## src/rtl/reset_sequencer.sv

```systemverilog
// reset_sequencer: board-level reset controller.
// Synchronizes and debounces the active-low POR from the supervisor, then releases the
// active-low stage resets one at a time, STAGE_GAP cycles apart, and raises READY_O one gap
// after the last stage. A level software request holds all stages in reset for at least
// HOLD_CYCLES and replays the staged release once it is dropped.
//
// Ports:
//   CLK           rising-edge clock
//   RST           synchronous active-high reset
//   POR_N_I       asynchronous active-low power-on reset from the supervisor
//   SW_RST_REQ_I  software reset request (level)
//   SW_RST_ACK_O  software reset acknowledge (level, registered)
//   RST_N_O       sequenced active-low resets, bit 0 released first (registered)
//   READY_O       all stages released and sequencer running (registered)
module reset_sequencer #(
  parameter int unsigned NUM_STAGES  = 3,
  parameter int unsigned HOLD_CYCLES = 16,
  parameter int unsigned STAGE_GAP   = 4,
  parameter int unsigned SYNC_STAGES = 2
) (
  input  logic                  CLK,
  input  logic                  RST,
  input  logic                  POR_N_I,
  input  logic                  SW_RST_REQ_I,
  output logic                  SW_RST_ACK_O,
  output logic [NUM_STAGES-1:0] RST_N_O,
  output logic                  READY_O
);

  localparam int unsigned CntMax = (HOLD_CYCLES > STAGE_GAP) ? HOLD_CYCLES : STAGE_GAP;
  localparam int unsigned CntW   = (CntMax > 1) ? $clog2(CntMax) : 1;
  localparam int unsigned IdxW   = (NUM_STAGES > 1) ? $clog2(NUM_STAGES) : 1;

  localparam logic [CntW-1:0]       HoldLoad = CntW'(HOLD_CYCLES - 1);
  localparam logic [CntW-1:0]       GapLoad  = CntW'(STAGE_GAP - 1);
  localparam logic [IdxW-1:0]       LastIdx  = IdxW'(NUM_STAGES - 1);
  localparam logic [NUM_STAGES-1:0] FirstRel = NUM_STAGES'(1);

  typedef enum logic [2:0] {
    StWaitPor,
    StHold,
    StRelease,
    StRun,
    StSwAssert
  } state_e;

  state_e                  state_q, state_d;
  logic [SYNC_STAGES-1:0]  sync_q, sync_d;
  logic [CntW-1:0]         cnt_q, cnt_d;
  logic [IdxW-1:0]         idx_q, idx_d;
  logic [NUM_STAGES-1:0]   rst_n_q, rst_n_d;
  logic                    ready_q, ready_d;
  logic                    ack_q, ack_d;
  logic                    por_s;

  // Only this shift register samples the asynchronous POR input.
  assign sync_d = {sync_q[SYNC_STAGES-2:0], POR_N_I};
  assign por_s  = sync_q[SYNC_STAGES-1];

  always_comb begin
    state_d = state_q;
    cnt_d   = cnt_q;
    idx_d   = idx_q;
    rst_n_d = rst_n_q;
    ready_d = ready_q;
    ack_d   = ack_q;

    // Losing POR outranks every other transition.
    if (!por_s && (state_q != StWaitPor)) begin
      state_d = StWaitPor;
      rst_n_d = '0;
      ready_d = 1'b0;
      ack_d   = 1'b0;
    end else begin
      unique case (state_q)
        StWaitPor: begin
          rst_n_d = '0;
          ready_d = 1'b0;
          ack_d   = 1'b0;
          if (por_s) begin
            state_d = StHold;
            cnt_d   = HoldLoad;
          end
        end
        StHold: begin
          if (cnt_q == '0) begin
            state_d = StRelease;
            rst_n_d = FirstRel;
            idx_d   = '0;
            cnt_d   = GapLoad;
          end else begin
            cnt_d = cnt_q - CntW'(1);
          end
        end
        StRelease: begin
          if (cnt_q == '0) begin
            if (idx_q < LastIdx) begin
              // Released bits form a thermometer code, so the next stage is a shift-in.
              rst_n_d = (rst_n_q << 1) | FirstRel;
              idx_d   = idx_q + IdxW'(1);
              cnt_d   = GapLoad;
            end else begin
              state_d = StRun;
              ready_d = 1'b1;
            end
          end else begin
            cnt_d = cnt_q - CntW'(1);
          end
        end
        StRun: begin
          if (SW_RST_REQ_I) begin
            state_d = StSwAssert;
            rst_n_d = '0;
            ready_d = 1'b0;
            ack_d   = 1'b1;
            cnt_d   = HoldLoad;
          end
        end
        StSwAssert: begin
          // Counter saturates at 0 so a long request simply keeps the hold going.
          if (cnt_q != '0) begin
            cnt_d = cnt_q - CntW'(1);
          end else if (!SW_RST_REQ_I) begin
            state_d = StRelease;
            ack_d   = 1'b0;
            rst_n_d = FirstRel;
            idx_d   = '0;
            cnt_d   = GapLoad;
          end
        end
        default: begin
          state_d = StWaitPor;
          rst_n_d = '0;
          ready_d = 1'b0;
          ack_d   = 1'b0;
        end
      endcase
    end
  end

  always_ff @(posedge CLK) begin
    if (RST) begin
      state_q <= StWaitPor;
      sync_q  <= '0;
      cnt_q   <= '0;
      idx_q   <= '0;
      rst_n_q <= '0;
      ready_q <= 1'b0;
      ack_q   <= 1'b0;
    end else begin
      state_q <= state_d;
      sync_q  <= sync_d;
      cnt_q   <= cnt_d;
      idx_q   <= idx_d;
      rst_n_q <= rst_n_d;
      ready_q <= ready_d;
      ack_q   <= ack_d;
    end
  end

  assign RST_N_O      = rst_n_q;
  assign READY_O      = ready_q;
  assign SW_RST_ACK_O = ack_q;

endmodule

```

## config.mk

```make
export PLATFORM = asap7
export DESIGN_NAME = reset_sequencer
export DESIGN_NICKNAME = d
export VERILOG_FILES = /design/src/rtl/reset_sequencer.sv
export SDC_FILE = /design/constraint.sdc
export NUM_CORES = 1
export LEC_CHECK = 0
export BUFFER_PORTS_ARGS = -buffer_cell BUFx2_ASAP7_75t_R
export CORE_AREA = 1 1 6.3 6.5
export CORNER = BC
export DETAILED_ROUTE_END_ITERATION = 8
export DIE_AREA = 0 0 7.3 7.5
export GPL_ROUTABILITY_DRIVEN = 0
export PLACE_DENSITY = 0.77
export SYNTH_ARGS = -nofsm -noshare
export SYNTH_HDL_FRONTEND = slang
export SYNTH_SLANG_ARGS = --single-unit
```

## constraint.sdc

```tcl
# times in ps, capacitances in fF
create_clock -name CLK -period 330 [get_ports CLK]
set_clock_uncertainty 20 [all_clocks]
set_input_delay 0 -clock CLK [delete_from_list [all_inputs] [get_ports CLK]]
set_output_delay 0 -clock CLK [all_outputs]
set_load 0.5 [all_outputs]
```

==> reports/metrics.cfg, run 1 <==
[outcome]
status = finished, final reports clean

[cts]
cts.reportedPaths.clkPinSlew_ps = 22
htreeDepth = 1
cts_setup_buffers = 0
clock_latency_ps = 33
clock_sinks = 16
cts_tree = built
root_buffer = BUFx2
cts_buffers = 3
clk_path_buf_depth = 2
cts_hold_buf = 9
cts_resized = 0

[sta]
drv_slew = 0
hold_violations = 0
fmax_mhz = 4150
relSlewSlack_pct = 71.1
rsz0062_at_grt = false
tns_ps = 0
whs_ps = 1.64
min_period_ps = 241
setup_violations = 0
worstMarginPinSlew_ps = 92.5
fin_crit_sh_pct = 72.9

[cells_and_area]
n_antenna_cell = 0
seqCellArea_um2 = 4.67
fin_cells = 185
multiInputGateArea_um2 = 9.35
fin_area_um2 = 17.6
layout-drive-gt1-share_pct = 30.3
final_common_cell = BUFx2
final_util_pct = 62.3
layout_common_cells = BUFx2 (20), INVx1 (18), DFFHQNx1 (16)
nFillCells = 156
fin_nets = 150
syn_to_final_growth_pct = 14.8

[placed_design]
dp_cells = 172
port_buffers = 8
dpl_cell_area_um2 = 16.6
hpwl_um = 197

[synth]
yosysSeqAreaShare_pct = 30.4
synth_flop_cell = DFFHQNx1
synth_cells = 127
yosys-top-cells-area = DFFHQNx1 (30%), AOI21x1 (6.8%), NOR2x1 (6.3%)
async_flop_share_pct = 0
synth_nets = 131
synth_top_area_share_pct = 30.4
yosys.cell_types.count = 25
synth_seq_cells = 16
yosys_warnings = 1
syn_avg_cell_area_um2 = 0.121
synth_top_area_cell = DFFHQNx1
synth_area_um2 = 15.4

[detailed_routing]
ant_nets = 0
drt_wl_total_um = 271
drtIter0Drc = 17
wl_per_cell_um = 1.46
dr.pass1.iters = 2
drt-vias-per-instance = 6.18
drc_errors = 0
num_vias = 1143

[floorplan]
rows = 20
fp.dieArea_um2 = 54.8
die_w_um = 7.30
die_h_um = 7.50
core_um2 = 28.3
io_pins = 9
initial_core_util_pct = 54.3

[critical_path]
required_ps = 342
r2r_cells = 5
cp_max_fo = 14
r2r-start = state_q[2]
startpoint_type = flop
arrival_ps = 253
cp-end-kind = flop
rr_endpoint = cnt_q[1]
reg2reg_slack_ps = 89
worstSetupPathType = reg -> reg

[pwr]
peakVddDrop_v = 0.00501
power.density_nw_per_um2 = 13100
p_leak_uw = 0.0104

[grt]
first_global_vias = 1102
track_usage_pct = 6.48
grt_max_degree = 16
grt_remaining_overflow = 0
grt_pass1_wl_um = 462

[worst_hold_path]
hold_start = RST
whs_endpoint = sync_q[1]
min_path_type = in -> reg
hold_depth = 6

[run]
drv_cap = 0

where the power goes:
part           leakage, uW  internal, uW  switching (uW)
clock             0.000217          19.6            24.2
sequential         0.00262          84.2            10.6
combinational      0.00751          43.1            49.8
total               0.0104           147            84.6
routing by layer:
layer  wire [um]  track usage [%]  up-vias
M4            23             2.14        6
M3           140             13.3       54
M7             0                0        -
M6             0                0        0
M1             -                -      483
M2           103             14.2      600
M5             4             1.75        0
through the flow:
step	setup slack (ps)	power (uW)
after floorplan	123	182
after global placement	89.5	186
after detailed placement	88.5	188
after CTS	92.1	232
after global routing	83.6	239
final	89.3	231
worst max-delay path by stage:
stage               start    endpoint  slack (ps)  cells after the start
2_1_floorplan    cnt_q[0]  RST_N_O[1]         123                      6
3_3_place_gp   state_q[2]    cnt_q[1]          90                      5
3_5_place_dp   state_q[2]    cnt_q[1]          88                      5
4_1_cts        state_q[2]    cnt_q[1]          92                      5
5_1_grt        state_q[2]    cnt_q[1]          84                      5
6_report       state_q[2]    cnt_q[1]          89                      5
worst max-delay path, stage by stage (launching register included):
cell	delay (ps)
DFFHQNx1	78
NAND2x1	22
NOR2x1	30
NOR2x1	28
OR5x1	34
OA211x2	26
sequential cells by signal, summed over array words and instances (netlist names):
signal        flops
state_q           3
idx_q             2
SW_RST_ACK_O      1
READY_O           1
sync_q            2
cnt_q             4
RST_N_O           3
cell usage after synthesis, drive strengths merged (2+ instances only):
master  instances
OR3             6
OA211           5
AND3            9
OR4             3
OAI21           3
AND4            5
INV            18
AOI21           9
DFFHQN         16
NOR3            2
OA21            6
AND2            6
BUF             4
NAND2           4
AO221           3
AO21           10
NOR2           11
cell type report:
class	instances	share of cell area, %
clock buffer	4	1.90
inverter	18	4.47
multi-input combinational	89	53.0
sequential	16	26.5
tap	40	6.62
timing repair buffer	18	7.53
cell families (layout without fill, tap and decap cells):
group | after synthesis | in the layout | synth area share (%)
compound gates | 39 | 39 | 29.5
xor+xnor | 2 | 2 | 2.09
buf+inv | 22 | 40 | 8.74
flops | 16 | 16 | 30.4
simple gates | 48 | 48 | 29.2
No activity file was read; power rests on OpenSTA's default activity.
==> run 2, diff against run 1 <==
- clock period: 330 -> 240 ps (I/O delays scaled with it)
==> reports/metrics.cfg, run 2 (same netlist as run 1, synthesis figures left out) <==
[outcome]
status = finished, final reports clean

[floorplan]
initial_core_util_pct = 54.3
die_h_um = 7.50
io_pins = 9
die_w_um = 7.30
fp.dieArea_um2 = 54.8
core_um2 = 28.3
rows = 20

[grt]
use_m2_pct = 14.8
use_m4_pct = 1.98
grt_remaining_overflow = 0
grt-busiest-layer = M2
grt_pass1_wl_um = 469
track_usage_pct = 6.64
m3_usage_pct = 13.7
first_global_vias = 1121
grt_max_degree = 14

[placed_design]
dp_cells = 178
hpwl_um = 214
port_buffers = 8

[detailed_routing]
ant_nets = 0
dr.pass1.iters = 4
num_vias = 1170
drc_errors = 0
drtIter0Drc = 18
drt-vias-per-instance = 6.13
drt_wl_total_um = 275
wl_per_cell_um = 1.44

[sta]
hold_violations = 0
min_period_ps = 217
drv_slew = 0
worstMarginPinSlew_ps = 62.4
rsz0062_at_grt = false
fmax_mhz = 4600
fin_crit_sh_pct = 90.5
tns_ps = 0
relSlewSlack_pct = 80.5
setup_violations = 0

[critical_path]
worstSetupPathType = reg -> reg
worst_path_largest_cell_delay_ps = 49
startpoint_type = flop
required_ps = 246
arrival_ps = 223
slowest_stage = AND4x1
worstPathCellList = AND4x1 -> NOR3x1 -> AO221x1 -> XNOR2x2 -> AND3x1
cp-end-kind = flop
cp_max_fo = 9

[pwr]
peakVddDrop_v = 0.00904
p_leak_uw = 0.0113
power.total_uw = 324
power.density_nw_per_um2 = 17800

[cells_and_area]
top_register = cnt_q
fin_nets = 156
final_util_pct = 64.4
layout-drive-gt1-share_pct = 33.1
nFillCells = 154
layout_common_cells = BUFx2 (20), INVx1 (18), DFFHQNx1 (16)
n_antenna_cell = 0
syn_to_final_growth_pct = 18.6
final_common_cell = BUFx2
largest_register_ff_count = 4
fin_cells = 191

[cts]
htreeDepth = 1
clock_sinks = 16
clk_path_buf_depth = 2
cts_resized = 0
root_buffer = BUFx2
cts_buffers = 3
clock_latency_ps = 33
cts.reportedPaths.clkPinSlew_ps = 21
cts_tree = built

[run]
drv_cap = 0

[worst_hold_path]
min_path_type = in -> reg

[run 2: cell count changes in the layout (fill, tap and decap cells not counted), sizes merged]
cell and delta:
BUF +6
[run 2: metrics by stage]
stage / hold slack [ps] / worst slack, ps / instance area, um^2
2_1_floorplan: -24.8 / 33.3 / 15.4
6_report: 1.06 / 22.8 / 18.2
5_1_grt: 2.43 / 17.0 / 18.2
4_1_cts: 0.293 / 22.2 / 18.2
3_5_place_dp: -8.18 / 20.3 / 17.2
3_3_place_gp: -8.55 / 24.0 / 17.2
[run 2: critical path, delay by kind of cell (launching register included)]
kind | cells | cell delay, ps
and+or+nand+nor | 3 | 88
DFF | 1 | 47
AOI/OAI and AO/OA | 1 | 31
xor gates and xnor gates | 1 | 23
[run 2: power by group]
group / total, uW / switching [uW] / internal, uW
Clock: 60.0 / 33.1 / 26.9
Combinational: 139 / 73.9 / 64.6
Sequential: 126 / 10.1 / 116
[run 2: layer usage]
layer,routed length (um),vias to the layer above,part of all wire [%]
M2,101,602,37
M3,140,66,51
M1,-,495,-
M5,4,0,1.5
M7,0,-,0
M4,29,7,11
M6,0,0,0
[run 2: layout make-up]
type	count	area, um^2	share of cell area [%]
clock buffer	4	0.335	1.84
inverter	18	0.787	4.32
multi-input combinational	89	9.35	51.3
sequential	16	4.67	25.6
tap	40	1.17	6.41
timing repair buffer	24	1.91	10.5
[run 2: worst paths after layout]
path / startpoint / endpoint / slack [ps] / cells after the start
max reg2reg: cnt_q[3] / state_q[0] / 23 / 5
min reg2reg: READY_O / READY_O / 16 / 1
min: RST / sync_q[1] / 1 / 6
max: cnt_q[3] / state_q[0] / 23 / 5
[run 2: timing repair]
action | CTS | global route
setup endpoints to repair | 0 | 0
hold buffers | 9 | 0
setup buffers | 0 | 0
hold endpoints to repair | 11 | 0
==> run 3, diff against run 2 <==
- RECOVER_POWER: not set -> 100
==> reports/metrics.cfg, run 3 (same netlist as run 1, synthesis figures left out) <==
[cells_and_area]
syn_to_final_growth_pct = 18.4
n_antenna_cell = 0
fin_nets = 156
top_register = cnt_q
fin_area_um2 = 18.2
multiInputGateArea_um2 = 9.35
final_common_cell = BUFx2
fin_cells = 191
nFillCells = 153
layout-drive-gt1-share_pct = 33.1
seqCellArea_um2 = 4.67
largest_register_ff_count = 4
layout_common_cells = BUFx2 (22), INVx1 (18), DFFHQNx1 (16)
final_util_pct = 64.3

[sta]
worstMarginPinSlew_ps = 62.3
hold_violations = 0
fmax_mhz = 4610
relSlewSlack_pct = 80.5
rsz0062_at_grt = false
setup_violations = 0
drv_slew = 0
tns_ps = 0
min_period_ps = 217
fin_crit_sh_pct = 90.5

[pwr]
seqPwrFrac_pct = 38.9
power.total_uw = 323
comb_power_share_pct = 42.5
p_sw_uw = 117
p_leak_uw = 0.0112
peakVddDrop_v = 0.00903
power.density_nw_per_um2 = 17800
clkPwrFrac_pct = 18.6
intPower_uw = 206
swShare_pct = 36.2

[cts]
htreeDepth = 1
root_buffer = BUFx2
cts_tree = built
cts_setup_buffers = 0
cts_buffers = 3
cts.reportedPaths.clkPinSlew_ps = 21
clock_sinks = 16
clock_latency_ps = 33
clk_path_buf_depth = 2

[floorplan]
fp.dieArea_um2 = 54.8
die_h_um = 7.50
die_w_um = 7.30
io_pins = 9
core_um2 = 28.3
initial_core_util_pct = 54.3
rows = 20

[detailed_routing]
drtIter0Drc = 21
num_vias = 1170
ant_nets = 0
wl_per_cell_um = 1.45
drt-vias-per-instance = 6.13
drt_wl_total_um = 277
drc_errors = 0
dr.pass1.iters = 4

[critical_path]
slowest_stage = AND4x1
cp-end-kind = flop
arrival_ps = 223
worstSetupPathType = reg -> reg
worst_path_largest_cell_delay_ps = 49
startpoint_type = flop
worstPathCellList = AND4x1 -> NOR3x1 -> AO221x1 -> XNOR2x2 -> AND3x1
required_ps = 246
cp_max_fo = 9

[outcome]
status = finished, final reports clean

[worst_hold_path]
min_path_type = in -> reg

[grt]
grt_max_degree = 14
first_global_vias = 1121
track_usage_pct = 6.64
grt_pass1_wl_um = 469
grt_remaining_overflow = 0

[placed_design]
dp_cells = 178
hpwl_um = 214
dpl_cell_area_um2 = 17.2
port_buffers = 8

[run]
drv_cap = 0

==> run 3: area by class of cell <==
| cell class | instances | share of cell area, % |
|---|---|---|
| clock buffer | 4 | 1.84 |
| multi-input combinational | 89 | 51.4 |
| timing repair buffer | 24 | 10.3 |
| sequential | 16 | 25.7 |
| inverter | 18 | 4.33 |
| tap | 40 | 6.42 |
==> run 3: critical path, delay by kind of cell, from the launching register on <==
| family | cells | cell delay [ps] |
|---|---|---|
| simple gates | 3 | 87 |
| flops | 1 | 47 |
| compound gates | 1 | 31 |
| xor+xnor | 1 | 23 |
==> run 3: worst paths after layout <==
| check | slack (ps) | end | cells past startpoint | startpoint |
|---|---|---|---|---|
| min reg2reg | 16 | READY_O | 1 | READY_O |
| max | 23 | state_q[0] | 5 | cnt_q[3] |
| max reg2reg | 23 | state_q[0] | 5 | cnt_q[3] |
| min | 1 | sync_q[1] | 6 | RST |
==> run 3: metrics by stage <==
step           hold slack, ps  setup slack (ps)
3_3_place_gp            -8.55              24.0
4_1_cts                 0.293              22.2
3_5_place_dp            -8.18              20.3
5_1_grt                  2.43              17.0
2_1_floorplan           -24.8              33.3
6_report                 1.06              22.9
==> run 3: power by group through the flow <==
stage | logic, uW | registers, uW | clock network [uW]
2_1_floorplan | 121 | 130 | 0
3_3_place_gp | 133 | 130 | 0
3_5_place_dp | 135 | 130 | 0
4_1_cts | 138 | 126 | 60.9
5_1_grt | 143 | 126 | 63.9
6_report | 137 | 126 | 60.0
==> run 3: per-layer routing <==
layer	wire, um	up-vias	GRT usage [%]	share of wire (%)
M3	140	62	13.7	51
M4	29	7	1.98	10
M7	0	-	0	0
M5	4	0	1.75	1.4
M6	0	0	0	0
M2	102	606	14.8	37
M1	-	495	-	-
==> run 3: what timing repair did <==
action	in CTS	in global routing
gates resized for setup	0	0
hold buffers	9	0
hold endpoints to repair	11	0
